File: config.mk
export PLATFORM = ihp-sg13g2
export DESIGN_NAME = kf76489_bus_interface
export DESIGN_NICKNAME = d
export VERILOG_FILES = /design/src/rtl/kf76489_pkg.sv /design/src/rtl/kf76489_input_synchronizer.sv /design/src/rtl/kf76489_bus_interface.sv
export SDC_FILE = /design/constraint.sdc
export NUM_CORES = 1
export LEC_CHECK = 0
export BUFFER_PORTS_ARGS = -buffer_cell sg13g2_buf_2
export CORE_UTILIZATION = 24
export CTS_BUF_LIST = sg13g2_buf_8
export CTS_CLUSTER_SIZE = 7
export DETAILED_ROUTE_END_ITERATION = 12
export PLACE_DENSITY = 0.48
export SETUP_SLACK_MARGIN = 0.5
export SLEW_MARGIN = 20
export SYNTH_ARGS = -nofsm -noshare
export SYNTH_HDL_FRONTEND = slang
export SYNTH_SLANG_ARGS = --single-unit
File: constraint.sdc
create_clock -name clock -period 1.15 [get_ports clock]
set_clock_uncertainty 0.1 [all_clocks]
set_input_delay 0.23 -clock clock [delete_from_list [all_inputs] [get_ports clock]]
set_output_delay 0.23 -clock clock [all_outputs]
set_load 0.05 [all_outputs]
File: src/rtl/kf76489_pkg.sv
// Shared types and byte-decode helpers for the KF76489 host bus interface.
package kf76489_pkg;

  typedef enum logic [1:0] {
    TONE0 = 2'd0,
    TONE1 = 2'd1,
    TONE2 = 2'd2,
    NOISE = 2'd3
  } channel_t;

  typedef struct packed {
    channel_t channel;
    logic     attenuation_select;
  } latch_register_t;

  typedef enum logic [1:0] {
    IDLE   = 2'd0,
    STROBE = 2'd1,
    BUSY   = 2'd2
  } state_t;

  // Bit positions in the host byte (bit k = datasheet Dk).
  localparam int unsigned LATCH_FLAG_BIT  = 0;
  localparam int unsigned CHANNEL_MSB_BIT = 1;
  localparam int unsigned CHANNEL_LSB_BIT = 2;
  localparam int unsigned ATTENUATION_BIT = 3;

  // Extract the latch target carried by a latch byte.
  function automatic latch_register_t decode_latch(input logic [7:0] byte_in);
    latch_register_t result;
    result.channel            = channel_t'({byte_in[CHANNEL_MSB_BIT], byte_in[CHANNEL_LSB_BIT]});
    result.attenuation_select = byte_in[ATTENUATION_BIT];
    return result;
  endfunction

endpackage

File: src/rtl/kf76489_input_synchronizer.sv
// Two-flop synchronizer for an active-low asynchronous host pin; resets to the inactive level.
module kf76489_input_synchronizer (
  input  logic clock,
  input  logic reset,
  input  logic async_in,
  output logic sync_out
);

  logic stage1;

  // Double-register the pin into the clock domain.
  always_ff @(posedge clock or posedge reset) begin
    if (reset) begin
      stage1   <= 1'b1;
      sync_out <= 1'b1;
    end else begin
      stage1   <= async_in;
      sync_out <= stage1;
    end
  end

endmodule

File: src/rtl/kf76489_bus_interface.sv
// KF76489 host write port: synchronizes host pins, decodes latch/data bytes,
// issues single-clock write strobes and drives the READY handshake.
module kf76489_bus_interface #(
  parameter int unsigned BUSY_CYCLES = 32
) (
  input  logic       clock,
  input  logic       reset,
  input  logic       clock_enable,
  input  logic       chip_enable_n,
  input  logic       write_enable_n,
  input  logic [7:0] data_bus_in,
  output logic       ready,
  output logic [7:0] internal_data_bus,
  output logic [2:0] write_tone_frequency_low,
  output logic [2:0] write_tone_frequency_high,
  output logic [2:0] write_tone_attenuation,
  output logic       write_noise_control,
  output logic       write_noise_attenuation
);

  import kf76489_pkg::*;

  localparam int unsigned COUNT_WIDTH = $clog2(BUSY_CYCLES + 1);
  localparam logic [COUNT_WIDTH-1:0] LAST_COUNT = COUNT_WIDTH'(BUSY_CYCLES - 1);

  logic                   chip_enable_sync_n;
  logic                   write_enable_sync_n;
  logic                   access;
  logic                   armed;
  logic [1:0]             settle;
  logic                   accept;
  state_t                 state;
  state_t                 next_state;
  logic [COUNT_WIDTH-1:0] busy_count;
  latch_register_t        latch_register;
  latch_register_t        target;
  logic [2:0]             tone_mask;
  logic [2:0]             next_frequency_low;
  logic [2:0]             next_frequency_high;
  logic [2:0]             next_attenuation;
  logic                   next_noise_control;
  logic                   next_noise_attenuation;

  kf76489_input_synchronizer chip_enable_synchronizer (
    .clock    (clock),
    .reset    (reset),
    .async_in (chip_enable_n),
    .sync_out (chip_enable_sync_n)
  );

  kf76489_input_synchronizer write_enable_synchronizer (
    .clock    (clock),
    .reset    (reset),
    .async_in (write_enable_n),
    .sync_out (write_enable_sync_n)
  );

  assign access = ~chip_enable_sync_n & ~write_enable_sync_n;
  assign accept = (state == IDLE) & access & armed;

  // Re-arm once the host has been seen idle. The synchronizers read "idle" for
  // two clocks after reset regardless of the pins, so arming waits for them to
  // settle; otherwise an access held through reset would be accepted.
  always_ff @(posedge clock or posedge reset) begin
    if (reset) begin
      settle <= '0;
      armed  <= 1'b0;
    end else begin
      settle <= {settle[0], 1'b1};
      if (accept) begin
        armed <= 1'b0;
      end else if (settle[1] && !access) begin
        armed <= 1'b1;
      end
    end
  end

  // FSM state register.
  always_ff @(posedge clock or posedge reset) begin
    if (reset) begin
      state <= IDLE;
    end else begin
      state <= next_state;
    end
  end

  // FSM next-state and READY.
  always_comb begin
    next_state = state;
    ready      = 1'b0;
    unique case (state)
      IDLE: begin
        ready = 1'b1;
        if (accept) next_state = STROBE;
      end
      STROBE: next_state = BUSY;
      BUSY: begin
        if (clock_enable && (busy_count == LAST_COUNT)) next_state = IDLE;
      end
      default: next_state = IDLE;
    endcase
  end

  // Busy counter: cleared in STROBE so BUSY starts at zero, counts clock_enable ticks.
  always_ff @(posedge clock or posedge reset) begin
    if (reset) begin
      busy_count <= '0;
    end else if (state == STROBE) begin
      busy_count <= '0;
    end else if ((state == BUSY) && clock_enable) begin
      busy_count <= busy_count + 1'b1;
    end
  end

  // Decode the strobe a byte would produce against the current latch register.
  always_comb begin
    target                 = latch_register;
    next_frequency_low     = '0;
    next_frequency_high    = '0;
    next_attenuation       = '0;
    next_noise_control     = 1'b0;
    next_noise_attenuation = 1'b0;
    if (data_bus_in[LATCH_FLAG_BIT]) target = decode_latch(data_bus_in);
    tone_mask = 3'b001 << target.channel;
    if (target.channel == NOISE) begin
      if (target.attenuation_select) next_noise_attenuation = 1'b1;
      else                           next_noise_control     = 1'b1;
    end else if (target.attenuation_select) begin
      next_attenuation = tone_mask;
    end else if (data_bus_in[LATCH_FLAG_BIT]) begin
      next_frequency_low = tone_mask;
    end else begin
      next_frequency_high = tone_mask;
    end
  end

  // Register the accepted byte, latch target and one-clock strobes.
  always_ff @(posedge clock or posedge reset) begin
    if (reset) begin
      internal_data_bus         <= '0;
      latch_register            <= '{channel: TONE0, attenuation_select: 1'b0};
      write_tone_frequency_low  <= '0;
      write_tone_frequency_high <= '0;
      write_tone_attenuation    <= '0;
      write_noise_control       <= 1'b0;
      write_noise_attenuation   <= 1'b0;
    end else begin
      write_tone_frequency_low  <= '0;
      write_tone_frequency_high <= '0;
      write_tone_attenuation    <= '0;
      write_noise_control       <= 1'b0;
      write_noise_attenuation   <= 1'b0;
      if (accept) begin
        internal_data_bus         <= data_bus_in;
        write_tone_frequency_low  <= next_frequency_low;
        write_tone_frequency_high <= next_frequency_high;
        write_tone_attenuation    <= next_attenuation;
        write_noise_control       <= next_noise_control;
        write_noise_attenuation   <= next_noise_attenuation;
        if (data_bus_in[LATCH_FLAG_BIT]) latch_register <= target;
      end
    end
  end

endmodule
==> flow_summary.html, run 1 <==
<table>
<tr><th>Metric</th><th>Value</th></tr>
<tr><th colspan="2">Status</th></tr>
<tr><td>Result of the run</td><td>complete, no violations</td></tr>
<tr><th colspan="2">Finish</th></tr>
<tr><td>Non-filler cells, final</td><td>between 200 and 250</td></tr>
<tr><td>Top library cells by usage in the layout, fill and taps aside</td><td>33 x sg13g2_buf_8, 23 x sg13g2_buf_1, 21 x sg13g2_dfrbpq_1</td></tr>
<tr><td>Finished Core Util</td><td>0.363</td></tr>
<tr><td>Fraction of final layout cells with drive strength greater than 1</td><td>0.408</td></tr>
<tr><td>Most common library cell in the layout ignoring fill and taps</td><td>sg13g2_buf_8</td></tr>
<tr><td>Filler cell count</td><td>just over 700</td></tr>
<tr><td>Total number of nets in the final design</td><td>roughly 230</td></tr>
<tr><td>Diode insertion count for antenna repair</td><td>0</td></tr>
<tr><td>Area added between synthesis and finish</td><td>46.4%</td></tr>
<tr><th colspan="2">Clock network</th></tr>
<tr><td>Clock tree buffer depth</td><td>2</td></tr>
<tr><td>Root Buffer Master</td><td>sg13g2_buf_8</td></tr>
<tr><td>Number of clock sinks seen by CTS</td><td>37</td></tr>
<tr><td>Source-to-sink clock delay at the later pin of the worst-skew pair</td><td>approximately 0.17 ns</td></tr>
<tr><td>Post-CTS Hold Buffers</td><td>0</td></tr>
<tr><td>Post-CTS clock slew at the launch and capture registers of the worst setup and hold paths</td><td>around 0.03 ns</td></tr>
<tr><td>Number of buffers created by CTS</td><td>9</td></tr>
<tr><td>CTS tree</td><td>built</td></tr>
<tr><td># H-tree levels</td><td>3</td></tr>
<tr><th colspan="2">Timing</th></tr>
<tr><td>Transition time at the pin with the least slew margin</td><td>between 0.2 and 0.25 ns</td></tr>
<tr><td>Fmax</td><td>slightly above 1 GHz</td></tr>
<tr><td>Worst slew margin</td><td>0.912</td></tr>
<tr><td>Share of the clock period used by the worst path</td><td>0.856</td></tr>
<tr><td>Setup repair after global routing missed its margin</td><td>yes</td></tr>
<tr><td>Setup violators final</td><td>0</td></tr>
<tr><td>Min cycle time layout</td><td>approximately 0.98 ns</td></tr>
<tr><td>Min Hold Slack</td><td>between 0.06 and 0.07 ns</td></tr>
<tr><td>Setup TNS</td><td>0 ns</td></tr>
<tr><td>Max-fanout violation count</td><td>0</td></tr>
<tr><td>Pins over their slew limit</td><td>0</td></tr>
<tr><td>Final number of hold-violating endpoints</td><td>0</td></tr>
<tr><th colspan="2">Floorplanning</th></tr>
<tr><td>Die footprint</td><td>0.0206 mm²</td></tr>
<tr><td>Tap cell count</td><td>0</td></tr>
<tr><td>Top-level port count</td><td>33</td></tr>
<tr><td>Die Width</td><td>144 µm</td></tr>
<tr><td>Initial standard-cell utilization of the core</td><td>0.248</td></tr>
<tr><td>Core Box Area</td><td>~0.011 mm²</td></tr>
<tr><td>Placement row count</td><td>28</td></tr>
<tr><td>Height of the die</td><td>roughly 140 µm</td></tr>
<tr><th colspan="2">Synthesis</th></tr>
<tr><td>Yosys top cell by area</td><td>sg13g2_dfrbpq_1</td></tr>
<tr><td>Sequential fraction of the synthesis area</td><td>0.640</td></tr>
<tr><td>Yosys top cell area share</td><td>0.640</td></tr>
<tr><td>Synth warnings</td><td>1</td></tr>
<tr><td>Post-Syn Instances</td><td>approximately 140</td></tr>
<tr><td>Number of different library cells in the post-synthesis netlist</td><td>25</td></tr>
<tr><td>Synth Net Count</td><td>~150</td></tr>
<tr><td>Area of the mapped netlist</td><td>0.00283 mm²</td></tr>
<tr><td>Syn avg cell area</td><td>20.5 µm²</td></tr>
<tr><td>Leading post-synthesis cells by cell area</td><td>sg13g2_dfrbpq_1 64%, sg13g2_mux2_1 7.7%, sg13g2_o21ai_1 2.9%</td></tr>
<tr><td>Synth Register Bits</td><td>37</td></tr>
<tr><th colspan="2">Setup path</th></tr>
<tr><td>Endpoint class of the critical path</td><td>flip-flop</td></tr>
<tr><td>Cell type of the slowest stage on the worst timing path</td><td>sg13g2_dfrbpq_2</td></tr>
<tr><td>Critical path origin</td><td>state[1]$_DFFE_PP0P_</td></tr>
<tr><td>Critical-path cell list</td><td>nor2_2 &gt; buf_1 &gt; nand3_1 &gt; buf_4 &gt; nor4_2</td></tr>
<tr><td>Max stage delay on crit path</td><td>between 0.15 and 0.2 ns</td></tr>
<tr><td>Critical path data arrival time</td><td>approximately 0.9 ns</td></tr>
<tr><td>Delay-heaviest family, CP</td><td>simple AND/OR/NAND/NOR gates</td></tr>
<tr><td>Launch instance of the worst register-to-register path</td><td>state[1]$_DFFE_PP0P_</td></tr>
<tr><td>Critical Path RT</td><td>between 1 and 1.5 ns</td></tr>
<tr><td>Critical setup path kind</td><td>reg -&gt; reg</td></tr>
<tr><td>Max FO, Critical Path</td><td>7</td></tr>
<tr><td>Critical path buffer and inverter count</td><td>2</td></tr>
<tr><td>Launching element type of the critical path</td><td>flip-flop</td></tr>
<tr><th colspan="2">Detailed routing</th></tr>
<tr><td>Routed via count divided by cell count</td><td>5.50</td></tr>
<tr><td>Starting DRT DRC Count</td><td>51</td></tr>
<tr><td>Drc violations</td><td>0</td></tr>
<tr><td>First-pass detailed-route iteration total</td><td>4</td></tr>
<tr><td>Remaining number of nets flagged by the antenna check after routing</td><td>0</td></tr>
<tr><td>WL per Instance</td><td>24.1 µm</td></tr>
<tr><td>Total vias in the final route</td><td>around 1200</td></tr>
<tr><td>Drt total wl</td><td>about 5.2 mm</td></tr>
<tr><th colspan="2">Power</th></tr>
<tr><td>Power share of the clock group</td><td>0.197</td></tr>
<tr><td>Switching Power</td><td>roughly 1.2 mW</td></tr>
<tr><td>Proportion of total power due to net switching</td><td>0.257</td></tr>
<tr><td>Cell leakage power</td><td>between 400 and 500 nW</td></tr>
<tr><td>Total power after layout</td><td>around 4.8 mW</td></tr>
<tr><td>Reg power frac</td><td>0.500</td></tr>
<tr><td>Power Dens Cells</td><td>around 1200 mW/mm²</td></tr>
<tr><td>Cell-internal power</td><td>3.58 mW</td></tr>
<tr><td>Max rail drop VDD</td><td>roughly 9.9 mV</td></tr>
<tr><td>Combinational share of power</td><td>0.303</td></tr>
<tr><th colspan="2">Placement</th></tr>
<tr><td>Total of buffers placed on input and output ports</td><td>32</td></tr>
<tr><td>Weighted congestion reported at the end of routability-driven placement</td><td>between 0.5 and 0.6</td></tr>
<tr><td>DPL Wire Length</td><td>approximately 3.8 mm</td></tr>
<tr><td>Dpl cells</td><td>184</td></tr>
<tr><th colspan="2">GRT</th></tr>
<tr><td>Vias in the first global route</td><td>between 1000 and 1500</td></tr>
<tr><td>Overall overflow remaining after global route</td><td>0</td></tr>
<tr><td>Maximum number of pins on one net before global-route repair</td><td>9</td></tr>
<tr><td>Initial antenna violation count</td><td>0</td></tr>
<tr><td>Global-route wire length before repair</td><td>between 8 and 9 mm</td></tr>
<tr><td>Gr usage total</td><td>0.0379</td></tr>
<tr><th colspan="2">Run</th></tr>
<tr><td>Max cap viols</td><td>0</td></tr>
<tr><th colspan="2">Min path</th></tr>
<tr><td>Min-delay src</td><td>write_enable_n</td></tr>
<tr><td>Path type of the worst min-delay path</td><td>in -&gt; reg</td></tr>
</table>
-- worst register-to-register path: stages, from the launching register on --
cell,delay (ns)
sg13g2_dfrbpq_2,0.18
sg13g2_nor2_2,0.10
sg13g2_buf_1,0.09
sg13g2_nand3_1,0.10
sg13g2_buf_4,0.14
sg13g2_nor4_2,0.12
-- final timing paths --
kind / to / slack [ns] / depth (start not counted)
worst max-delay path: write_tone_frequency_high[2]$_DFF_PP0_ / 0.17 / 5
worst min-delay path: write_enable_synchronizer.stage1$_DFF_PP1_ / 0.06 / 2
worst max register to register: write_tone_frequency_high[2]$_DFF_PP0_ / 0.17 / 5
worst min register to register: chip_enable_synchronizer.sync_out$_DFF_PP1_ / 0.09 / 0
max in group asynchronous: write_tone_frequency_low[1]$_DFF_PP0_ / 0.56 / 3
min in group asynchronous: write_enable_synchronizer.stage1$_DFF_PP1_ / 0.18 / 2
-- kinds of logic after synthesis --
group / synth area share
AO/OA/AOI/OAI: 0.0672
multiplexers: 0.0768
buffers and inverters: 0.0346
other: 0.00256
flip-flops: 0.640
AND/OR/NAND/NOR: 0.179
-- flip-flops by register name, summed over array words and instances, names as in the netlist --
register	flops
chip_enable_synchronizer.stage1	1
write_tone_frequency_low	3
write_tone_attenuation	3
chip_enable_synchronizer.sync_out	1
latch_register	3
busy_count	6
settle	2
write_enable_synchronizer.sync_out	1
write_tone_frequency_high	3
write_enable_synchronizer.stage1	1
state	2
armed	1
internal_data_bus	8
write_noise_attenuation	1
write_noise_control	1
-- cells in the mapped netlist, drive strengths merged --
| cell | n |
|---|---|
| a21o | 1 |
| a21oi | 7 |
| a22oi | 3 |
| and2 | 8 |
| and3 | 2 |
| and4 | 1 |
| buf | 6 |
| dfrbpq | 37 |
| inv | 8 |
| mux2 | 12 |
| nand2 | 5 |
| nand2b | 3 |
| nand3 | 4 |
| nand3b | 3 |
| nand4 | 4 |
| nor2 | 11 |
| nor2b | 4 |
| nor3 | 4 |
| nor4 | 4 |
| o21ai | 9 |
| or4 | 1 |
| tiehi | 1 |
-- power by group through the flow --
stage	registers, mW	logic [mW]	clock network [mW]
after floorplan	2.57	0.472	0
after global placement	2.37	0.986	0
after detailed placement	2.37	0.992	0
after CTS	2.41	1.43	0.975
after global routing	2.45	1.58	1.03
final	2.41	1.46	0.949
-- cell type report --
class | instances | area, µm² | share of cell area
clock buffer | 9 | 212 | 0.0512
clock inverter | 7 | 38.1 | 0.00919
inverter | 8 | 52.6 | 0.0127
multi-input combinational | 86 | 1010 | 0.243
sequential | 37 | 1840 | 0.444
tie | 1 | 7.26 | 0.00175
timing repair buffer | 70 | 989 | 0.238
-- what timing repair did --
item                                    CTS  global route
gates resized for setup                  82             5
setup buffers                            15             3
endpoints found under the setup margin   67            51
hold endpoints to repair                  0             0
pin swaps                                 9             6
-- metrics by stage --
stage                     instance area (µm²)  setup WS [ns]
after floorplan                          2870         0.0335
after global placement                   3250         0.0702
after detailed placement                 3250         0.0643
after CTS                                4100          0.192
after global routing                     4150          0.121
final                                    4150          0.166
-- routing by layer --
metal	global-route usage	wire [µm]	vias to the layer above
Metal5	0	0	-
Metal4	0.00271	89	0
Metal3	0.0603	2340	15
Metal2	0.0923	2820	521
Metal1	-	-	663
No activity file was read; power rests on OpenSTA's default activity.
==> run 2, diff against run 1 <==
CORE_UTILIZATION = 50   (was 24)
PLACE_DENSITY = 0.84   (was 0.48)
==> run 2 against run 1 <==
  * Wire length increased by 19%
  * Highest routed layer is now Metal5
  * Register-to-register slack got worse by 0.03 ns
  * Worst hold slack improved by 0.0066 ns
  * Clock power increased by 0.4%
  * Fmax decreased by 3.4%
  * Critical endpoint is now latch_register[1]$_DFFE_PP0P_
  * Setup slack got worse by 0.034 ns
  * Global-route usage increased by 2.8 points
  * Critical path depth unchanged
  * Clock-buffer cell count unchanged
  * Non-clock buffer count increased by 4
  * Total power increased by 2.1%
  * Utilization increased by 42 points
==> flow_summary.html, run 2 (synthesized netlist as in run 1, its figures left out) <==
<table>
<tr><th>Metric</th><th>Value</th></tr>
<tr><th colspan="2">Power</th></tr>
<tr><td>Max rail drop VDD</td><td>12.1 mV (was 9.88 mV)</td></tr>
<tr><td>Total power after layout</td><td>4.92 mW (was 4.82 mW)</td></tr>
<tr><td>Cell leakage power</td><td>124 nW (was 492 nW)</td></tr>
<tr><td>Power Dens Cells</td><td>1170 mW/mm² (was 1160 mW/mm²)</td></tr>
<tr><th colspan="2">Min path</th></tr>
<tr><td>Path type of the worst min-delay path</td><td>in -&gt; reg (unchanged)</td></tr>
<tr><th colspan="2">Floorplanning</th></tr>
<tr><td>Tap cell count</td><td>0 (unchanged)</td></tr>
<tr><td>Die Width</td><td>110 µm (was 144 µm)</td></tr>
<tr><td>Height of the die</td><td>110 µm (was 144 µm)</td></tr>
<tr><td>Die footprint</td><td>0.0122 mm² (was 0.0206 mm²)</td></tr>
<tr><td>Top-level port count</td><td>33 (unchanged)</td></tr>
<tr><td>Placement row count</td><td>19 (was 28)</td></tr>
<tr><td>Core Box Area</td><td>0.00538 mm² (was 0.0114 mm²)</td></tr>
<tr><td>Initial standard-cell utilization of the core</td><td>0.527 (was 0.248)</td></tr>
<tr><th colspan="2">Finish</th></tr>
<tr><td>Fraction of final layout cells with drive strength greater than 1</td><td>0.486 (was 0.408)</td></tr>
<tr><td>Diode insertion count for antenna repair</td><td>0 (unchanged)</td></tr>
<tr><td>Max FFs per register</td><td>8 (unchanged)</td></tr>
<tr><td>Finished Core Util</td><td>0.783 (was 0.363)</td></tr>
<tr><td>Non-filler cells, final</td><td>222 (was 218)</td></tr>
<tr><td>Final Instance Area</td><td>0.00421 mm² (was 0.00415 mm²)</td></tr>
<tr><td>Top library cells by usage in the layout, fill and taps aside</td><td>35 x sg13g2_buf_8, 24 x sg13g2_buf_2, 23 x sg13g2_dfrbpq_2 (was 33 x sg13g2_buf_8, 23 x sg13g2_buf_1, 21 x sg13g2_dfrbpq_1)</td></tr>
<tr><td>Total number of nets in the final design</td><td>230 (was 226)</td></tr>
<tr><td>Registers with the highest flip-flop counts</td><td>internal_data_bus: 8 flops, busy_count: 6 flops (unchanged)</td></tr>
<tr><td>Area added between synthesis and finish</td><td>48.5% (was 46.4%)</td></tr>
<tr><td>Most common library cell in the layout ignoring fill and taps</td><td>sg13g2_buf_8 (unchanged)</td></tr>
<tr><td>Register with the most flip-flops</td><td>internal_data_bus (unchanged)</td></tr>
<tr><th colspan="2">Detailed routing</th></tr>
<tr><td>Total vias in the final route</td><td>1382 (was 1199)</td></tr>
<tr><td>Drt total wl</td><td>6.23 mm (was 5.25 mm)</td></tr>
<tr><td>Remaining number of nets flagged by the antenna check after routing</td><td>0 (unchanged)</td></tr>
<tr><td>First-pass detailed-route iteration total</td><td>4 (unchanged)</td></tr>
<tr><td>Drc violations</td><td>0 (unchanged)</td></tr>
<tr><td>WL per Instance</td><td>28.1 µm (was 24.1 µm)</td></tr>
<tr><td>Starting DRT DRC Count</td><td>95 (was 51)</td></tr>
<tr><td>Routed via count divided by cell count</td><td>6.23 (was 5.50)</td></tr>
<tr><th colspan="2">Timing</th></tr>
<tr><td>Share of the clock period used by the worst path</td><td>0.886 (was 0.856)</td></tr>
<tr><td>Max-fanout violation count</td><td>0 (unchanged)</td></tr>
<tr><td>Setup TNS</td><td>0 ns (unchanged)</td></tr>
<tr><td>Min cycle time layout</td><td>1.02 ns (was 0.984 ns)</td></tr>
<tr><td>Transition time at the pin with the least slew margin</td><td>0.257 ns (was 0.220 ns)</td></tr>
<tr><td>Setup violators final</td><td>0 (unchanged)</td></tr>
<tr><td>Final number of hold-violating endpoints</td><td>0 (unchanged)</td></tr>
<tr><td>Pins over their slew limit</td><td>0 (unchanged)</td></tr>
<tr><td>Worst slew margin</td><td>0.898 (was 0.912)</td></tr>
<tr><td>Setup repair after global routing missed its margin</td><td>yes (unchanged)</td></tr>
<tr><td>Fmax</td><td>0.982 GHz (was 1.02 GHz)</td></tr>
<tr><th colspan="2">Clock network</th></tr>
<tr><td>Number of buffers created by CTS</td><td>9 (unchanged)</td></tr>
<tr><td># H-tree levels</td><td>3 (unchanged)</td></tr>
<tr><td>Clock tree buffer depth</td><td>2 (unchanged)</td></tr>
<tr><td>Source-to-sink clock delay at the later pin of the worst-skew pair</td><td>0.17 ns (about the same)</td></tr>
<tr><td>CTS tree</td><td>built (unchanged)</td></tr>
<tr><td>Number of clock sinks seen by CTS</td><td>37 (unchanged)</td></tr>
<tr><td>Post-CTS Hold Buffers</td><td>0 (unchanged)</td></tr>
<tr><td>Post-CTS clock slew at the launch and capture registers of the worst setup and hold paths</td><td>0.03 ns (about the same)</td></tr>
<tr><td>Root Buffer Master</td><td>sg13g2_buf_8 (unchanged)</td></tr>
<tr><th colspan="2">Setup path</th></tr>
<tr><td>Critical path data arrival time</td><td>0.97 ns (was 0.91 ns)</td></tr>
<tr><td>Launching element type of the critical path</td><td>flip-flop (unchanged)</td></tr>
<tr><td>Critical Path RT</td><td>1.10 ns (was 1.08 ns)</td></tr>
<tr><td>Endpoint class of the critical path</td><td>flip-flop (unchanged)</td></tr>
<tr><td>Max FO, Critical Path</td><td>5 (was 7)</td></tr>
<tr><td>Critical setup path kind</td><td>reg -&gt; reg (unchanged)</td></tr>
<tr><th colspan="2">GRT</th></tr>
<tr><td>Maximum number of pins on one net before global-route repair</td><td>9 (unchanged)</td></tr>
<tr><td>Vias in the first global route</td><td>1307 (was 1341)</td></tr>
<tr><td>Initial antenna violation count</td><td>0 (unchanged)</td></tr>
<tr><td>Overall overflow remaining after global route</td><td>0 (unchanged)</td></tr>
<tr><td>Gr usage total</td><td>0.0660 (was 0.0379)</td></tr>
<tr><td>Global-route wire length before repair</td><td>8.52 mm (was 8.39 mm)</td></tr>
<tr><th colspan="2">Placement</th></tr>
<tr><td>Dpl cells</td><td>181 (was 184)</td></tr>
<tr><td>Weighted congestion reported at the end of routability-driven placement</td><td>0.533 (was 0.528)</td></tr>
<tr><td>DPL Wire Length</td><td>3.54 mm (was 3.79 mm)</td></tr>
<tr><td>Total of buffers placed on input and output ports</td><td>32 (unchanged)</td></tr>
<tr><td>Post-placement cell area</td><td>0.00322 mm² (was 0.00325 mm²)</td></tr>
<tr><th colspan="2">Run</th></tr>
<tr><td>Max cap viols</td><td>0 (unchanged)</td></tr>
<tr><th colspan="2">Status</th></tr>
<tr><td>Result of the run</td><td>complete, no violations (unchanged)</td></tr>
</table>
run 2: worst paths after layout:
path,start,to,slack (ns),cells after the start
max in group asynchronous,reset,settle[1]$_DFF_PP0_,0.53,3
hold reg to reg,chip_enable_synchronizer.stage1$_DFF_PP1_,chip_enable_synchronizer.sync_out$_DFF_PP1_,0.09,0
hold / removal,write_enable_n,write_enable_synchronizer.stage1$_DFF_PP1_,0.07,2
min in group asynchronous,reset,latch_register[0]$_DFFE_PP0P_,0.19,2
setup / recovery,state[1]$_DFFE_PP0P_,latch_register[1]$_DFFE_PP0P_,0.13,5
setup reg to reg,state[1]$_DFFE_PP0P_,latch_register[1]$_DFFE_PP0P_,0.13,5
run 2: critical path, stage by stage (launching register included):
cell	delay [ns]
sg13g2_dfrbpq_2	0.19
sg13g2_nor2_2	0.10
sg13g2_buf_2	0.11
sg13g2_nand4_1	0.10
sg13g2_buf_2	0.15
sg13g2_mux2_1	0.16
run 2: layout make-up:
| cell class | instances | area [µm²] |
|---|---|---|
| tie | 1 | 7.26 |
| fill | 167 | 1170 |
| multi-input combinational | 86 | 1030 |
| timing repair buffer | 74 | 1020 |
| inverter | 8 | 52.6 |
| sequential | 37 | 1850 |
| clock buffer | 9 | 212 |
| clock inverter | 7 | 38.1 |
run 2: power by group:
part,internal [mW],switching [mW],total [mW]
clock network,0.592,0.361,0.953
registers,2.23,0.221,2.45
logic,0.773,0.739,1.51
run 2: per-stage QoR:
stage / hold slack (ns) / worst slack [ns]
after floorplan: 0.0836 / 0.0335
after global placement: 0.0844 / 0.151
after detailed placement: 0.0882 / 0.0970
after CTS: 0.0653 / 0.194
after global routing: 0.0605 / 0.101
final: 0.0713 / 0.131
run 2: metal layers:
metal   wire length, µm  global-route usage  vias up
Metal3             2400              0.0866       74
Metal1                -                   -      669
Metal4              461             0.00633        2
Metal2             3360               0.185      637
Metal5                8                   0        -
run 2: timing repair:
action                                  4_1_cts  5_1_grt
setup buffers                                15       10
pin swaps                                    10        8
cloned                                        0        0
gates resized for setup                      71       37
endpoints found under the setup margin       59       58
==> run 3, diff against run 2 <==
ABC_AREA = 1   (was not set)
CAP_MARGIN = 10   (was not set)
CELL_PAD_IN_SITES_DETAIL_PLACEMENT = 0   (was not set)
CELL_PAD_IN_SITES_GLOBAL_PLACEMENT = 1   (was not set)
CORE_UTILIZATION = 40   (was 50)
PLACE_DENSITY = 0.83   (was 0.84)
==> run 3 against run 2 <==
  * Sequential share of layout area grew 4.8 points
  * Register-to-register slack better by 0.06 ns
  * Die area grew 12%
  * Fmax rose by 6.2%
  * Wire length shrank 25%
  * Utilization shrank 20 points
  * Non-clock buffer count decreased by 16
  * Setup slack improved by 0.059 ns
  * Synthesized area fell by 6.0%
  * Clock power shrank 1%
  * Clock-buffer cell count did not move
  * Critical path type unchanged
  * Critical endpoint is now write_tone_frequency_low[0]$_DFF_PP0_
  * Largest power group unchanged
==> flow_summary.html, run 3 <==
<table>
<tr><th>Metric</th><th>Value</th></tr>
<tr><th colspan="2">Synthesis</th></tr>
<tr><td>Number of different library cells in the post-synthesis netlist</td><td>20 (was 25)</td></tr>
<tr><td>Dominant register cell in the synthesized netlist</td><td>sg13g2_dfrbpq_1 (unchanged)</td></tr>
<tr><td>Yosys top cell area share</td><td>0.681 (was 0.640)</td></tr>
<tr><td>Synth Register Bits</td><td>37 (unchanged)</td></tr>
<tr><td>Syn avg cell area</td><td>19.0 µm² (was 20.5 µm²)</td></tr>
<tr><td>Yosys top cell by area</td><td>sg13g2_dfrbpq_1 (unchanged)</td></tr>
<tr><td>Area of the mapped netlist</td><td>0.00266 mm² (was 0.00283 mm²)</td></tr>
<tr><td>Most frequently used cell type in the post-synthesis netlist</td><td>sg13g2_dfrbpq_1 (unchanged)</td></tr>
<tr><td>Leading post-synthesis cells by cell area</td><td>sg13g2_dfrbpq_1 68%, sg13g2_nand2_1 6.0%, sg13g2_inv_1 4.7% (was sg13g2_dfrbpq_1 64%, sg13g2_mux2_1 7.7%, sg13g2_o21ai_1 2.9%)</td></tr>
<tr><td>Post-Syn Instances</td><td>140 (was 138)</td></tr>
<tr><td>Synth warnings</td><td>1 (unchanged)</td></tr>
<tr><td>Synth Net Count</td><td>153 (was 151)</td></tr>
<tr><td>Ranking of synthesized cells by instance count</td><td>37 x sg13g2_dfrbpq_1, 23 x sg13g2_inv_1, 22 x sg13g2_nand2_1 (was 37 x sg13g2_dfrbpq_1, 12 x sg13g2_mux2_1, 10 x sg13g2_nor2_1)</td></tr>
<tr><td>Sequential fraction of the synthesis area</td><td>0.681 (was 0.640)</td></tr>
<tr><th colspan="2">Floorplanning</th></tr>
<tr><td>Initial standard-cell utilization of the core</td><td>0.414 (was 0.527)</td></tr>
<tr><td>Placement row count</td><td>21 (was 19)</td></tr>
<tr><td>Top-level port count</td><td>33 (unchanged)</td></tr>
<tr><td>Height of the die</td><td>117 µm (was 110 µm)</td></tr>
<tr><td>Die footprint</td><td>0.0136 mm² (was 0.0122 mm²)</td></tr>
<tr><td>Tap cell count</td><td>0 (unchanged)</td></tr>
<tr><td>Die Width</td><td>117 µm (was 110 µm)</td></tr>
<tr><td>Core Box Area</td><td>0.00644 mm² (was 0.00538 mm²)</td></tr>
<tr><th colspan="2">Status</th></tr>
<tr><td>Result of the run</td><td>complete, no violations (unchanged)</td></tr>
<tr><th colspan="2">Timing</th></tr>
<tr><td>Setup TNS</td><td>0 ns (unchanged)</td></tr>
<tr><td>Transition time at the pin with the least slew margin</td><td>0.180 ns (was 0.257 ns)</td></tr>
<tr><td>Setup repair after global routing missed its margin</td><td>yes (unchanged)</td></tr>
<tr><td>Pins over their slew limit</td><td>0 (unchanged)</td></tr>
<tr><td>Share of the clock period used by the worst path</td><td>0.834 (was 0.886)</td></tr>
<tr><td>Worst slew margin</td><td>0.928 (was 0.898)</td></tr>
<tr><td>Max-fanout violation count</td><td>0 (unchanged)</td></tr>
<tr><td>Setup violators final</td><td>0 (unchanged)</td></tr>
<tr><td>Min Hold Slack</td><td>0.0682 ns (was 0.0713 ns)</td></tr>
<tr><td>Min cycle time layout</td><td>0.960 ns (was 1.02 ns)</td></tr>
<tr><td>Fmax</td><td>1.04 GHz (was 0.982 GHz)</td></tr>
<tr><td>Final number of hold-violating endpoints</td><td>0 (unchanged)</td></tr>
<tr><th colspan="2">Detailed routing</th></tr>
<tr><td>First-pass detailed-route iteration total</td><td>4 (unchanged)</td></tr>
<tr><td>Routed via count divided by cell count</td><td>5.21 (was 6.23)</td></tr>
<tr><td>Starting DRT DRC Count</td><td>64 (was 95)</td></tr>
<tr><td>Drt total wl</td><td>4.69 mm (was 6.23 mm)</td></tr>
<tr><td>Drc violations</td><td>0 (unchanged)</td></tr>
<tr><td>Total vias in the final route</td><td>1109 (was 1382)</td></tr>
<tr><td>Remaining number of nets flagged by the antenna check after routing</td><td>0 (unchanged)</td></tr>
<tr><td>WL per Instance</td><td>22.0 µm (was 28.1 µm)</td></tr>
<tr><th colspan="2">Finish</th></tr>
<tr><td>Total number of nets in the final design</td><td>221 (was 230)</td></tr>
<tr><td>Max FFs per register</td><td>8 (unchanged)</td></tr>
<tr><td>Registers with the highest flip-flop counts</td><td>internal_data_bus: 8 flops, busy_count: 6 flops (unchanged)</td></tr>
<tr><td>Filler cell count</td><td>338 (was 167)</td></tr>
<tr><td>Register with the most flip-flops</td><td>internal_data_bus (unchanged)</td></tr>
<tr><td>Diode insertion count for antenna repair</td><td>0 (unchanged)</td></tr>
<tr><td>Final Instance Area</td><td>0.00378 mm² (was 0.00421 mm²)</td></tr>
<tr><td>Top library cells by usage in the layout, fill and taps aside</td><td>29 x sg13g2_buf_8, 24 x sg13g2_buf_1, 22 x sg13g2_inv_1 (was 35 x sg13g2_buf_8, 24 x sg13g2_buf_2, 23 x sg13g2_dfrbpq_2)</td></tr>
<tr><td>Most common library cell in the layout ignoring fill and taps</td><td>sg13g2_buf_8 (unchanged)</td></tr>
<tr><td>Area added between synthesis and finish</td><td>41.8% (was 48.5%)</td></tr>
<tr><td>Fraction of final layout cells with drive strength greater than 1</td><td>0.408 (was 0.486)</td></tr>
<tr><th colspan="2">Clock network</th></tr>
<tr><td>Post-CTS clock slew at the launch and capture registers of the worst setup and hold paths</td><td>0.03 ns (about the same)</td></tr>
<tr><td>Number of clock sinks seen by CTS</td><td>37 (unchanged)</td></tr>
<tr><td>CTS tree</td><td>built (unchanged)</td></tr>
<tr><td># H-tree levels</td><td>3 (unchanged)</td></tr>
<tr><td>Clock tree buffer depth</td><td>2 (unchanged)</td></tr>
<tr><td>Number of buffers created by CTS</td><td>9 (unchanged)</td></tr>
<tr><td>Source-to-sink clock delay at the later pin of the worst-skew pair</td><td>0.17 ns (about the same)</td></tr>
<tr><td>Post-CTS Hold Buffers</td><td>0 (unchanged)</td></tr>
<tr><td>Root Buffer Master</td><td>sg13g2_buf_8 (unchanged)</td></tr>
<tr><th colspan="2">Setup path</th></tr>
<tr><td>Critical path data arrival time</td><td>0.90 ns (was 0.97 ns)</td></tr>
<tr><td>Critical Path RT</td><td>1.09 ns (was 1.10 ns)</td></tr>
<tr><td>Endpoint class of the critical path</td><td>flip-flop (unchanged)</td></tr>
<tr><td>Max FO, Critical Path</td><td>8 (was 5)</td></tr>
<tr><td>Critical setup path kind</td><td>reg -&gt; reg (unchanged)</td></tr>
<tr><td>Launching element type of the critical path</td><td>flip-flop (unchanged)</td></tr>
<tr><th colspan="2">Placement</th></tr>
<tr><td>Post-placement cell area</td><td>0.00303 mm² (was 0.00322 mm²)</td></tr>
<tr><td>DPL Wire Length</td><td>3.28 mm (was 3.54 mm)</td></tr>
<tr><td>Total of buffers placed on input and output ports</td><td>32 (unchanged)</td></tr>
<tr><td>Weighted congestion reported at the end of routability-driven placement</td><td>0.563 (was 0.533)</td></tr>
<tr><th colspan="2">GRT</th></tr>
<tr><td>Initial antenna violation count</td><td>0 (unchanged)</td></tr>
<tr><td>Vias in the first global route</td><td>1147 (was 1307)</td></tr>
<tr><td>Global-route wire length before repair</td><td>7.30 mm (was 8.52 mm)</td></tr>
<tr><td>Overall overflow remaining after global route</td><td>0 (unchanged)</td></tr>
<tr><td>Maximum number of pins on one net before global-route repair</td><td>9 (unchanged)</td></tr>
<tr><td>Gr usage total</td><td>0.0504 (was 0.0660)</td></tr>
<tr><th colspan="2">Power</th></tr>
<tr><td>Cell leakage power</td><td>199 nW (was 124 nW)</td></tr>
<tr><td>Power Dens Cells</td><td>1210 mW/mm² (was 1170 mW/mm²)</td></tr>
<tr><td>Total power after layout</td><td>4.57 mW (was 4.92 mW)</td></tr>
<tr><td>Max rail drop VDD</td><td>15.2 mV (was 12.1 mV)</td></tr>
<tr><th colspan="2">Min path</th></tr>
<tr><td>Path type of the worst min-delay path</td><td>in -&gt; reg (unchanged)</td></tr>
<tr><th colspan="2">Run</th></tr>
<tr><td>Max cap viols</td><td>0 (unchanged)</td></tr>
</table>
==> run 3: cell types whose count changed in the layout (fill, tap and decap cells not counted), sizes merged, moves of 4 or more <==
cell   delta
nor4      -4
and2      -8
nor2      +7
inv      +16
nand2    +19
mux2      -7
buf      -16
==> run 3: final timing paths <==
path	start	end	slack, ns	cells after the start
max	write_enable_synchronizer.sync_out$_DFF_PP1_	write_tone_frequency_low[0]$_DFF_PP0_	0.19	6
min	write_enable_n	write_enable_synchronizer.stage1$_DFF_PP1_	0.07	2
max reg2reg	write_enable_synchronizer.sync_out$_DFF_PP1_	write_tone_frequency_low[0]$_DFF_PP0_	0.19	6
min reg2reg	write_enable_synchronizer.stage1$_DFF_PP1_	write_enable_synchronizer.sync_out$_DFF_PP1_	0.09	0
max in group asynchronous	reset	write_tone_frequency_low[2]$_DFF_PP0_	0.53	3
min in group asynchronous	reset	latch_register[0]$_DFFE_PP0P_	0.19	2
==> run 3: where the power goes <==
group / internal (mW) / switching (mW)
registers: 2.23 / 0.152
logic: 0.577 / 0.674
clock network: 0.592 / 0.347
==> run 3: stage by stage <==
stage                     worst slack, ns   util  cells
after global routing               0.0991  0.586    213
final                               0.190  0.586    213
after detailed placement            0.107  0.471    179
after CTS                           0.189  0.577    207
after floorplan                     0.142      -    140
after global placement              0.151  0.471    179
==> run 3: what timing repair did <==
| action | in CTS | in global routing |
|---|---|---|
| setup endpoints to repair | 59 | 51 |
| gates resized for setup | 61 | 10 |
| pin swaps | 15 | 10 |
| setup buffers | 12 | 6 |
==> run 3: area by class of cell <==
cell class                 count  area [µm²]  area share
timing repair buffer          58         773       0.205
clock buffer                   9         212      0.0562
tie                            1        7.26     0.00192
multi-input combinational     77         748       0.198
sequential                    37        1840       0.488
clock inverter                 7        38.1      0.0101
inverter                      24         154      0.0408
==> run 3: layer usage <==
metal   vias to the layer above  global-route usage  wire length [µm]
Metal1                      608                   -                 -
Metal2                      478               0.136              2560
Metal3                       23              0.0741              1980
Metal5                        -                   0                 0
Metal4                        0                   0               144
==> run 3: cell families (layout without fill, tap and decap cells) <==
family / Yosys count / after routing / share of synthesized area
multiplexers: 5 / 5 / 0.0341
other: 1 / 1 / 0.00272
flip-flops: 37 / 37 / 0.681
AND/OR/NAND/NOR: 55 / 55 / 0.170
buffers and inverters: 25 / 98 / 0.0531
AO/OA/AOI/OAI: 17 / 17 / 0.0593
==> run 3: worst max-delay path: stages, from the launching register on <==
cell and delay, ns:
sg13g2_dfrbpq_1 0.17, sg13g2_inv_2 0.03, sg13g2_nor3_2 0.10, sg13g2_nand2_2 0.10, sg13g2_nor2_2 0.16, sg13g2_nand2_2 0.11, sg13g2_nor2_2 0.07
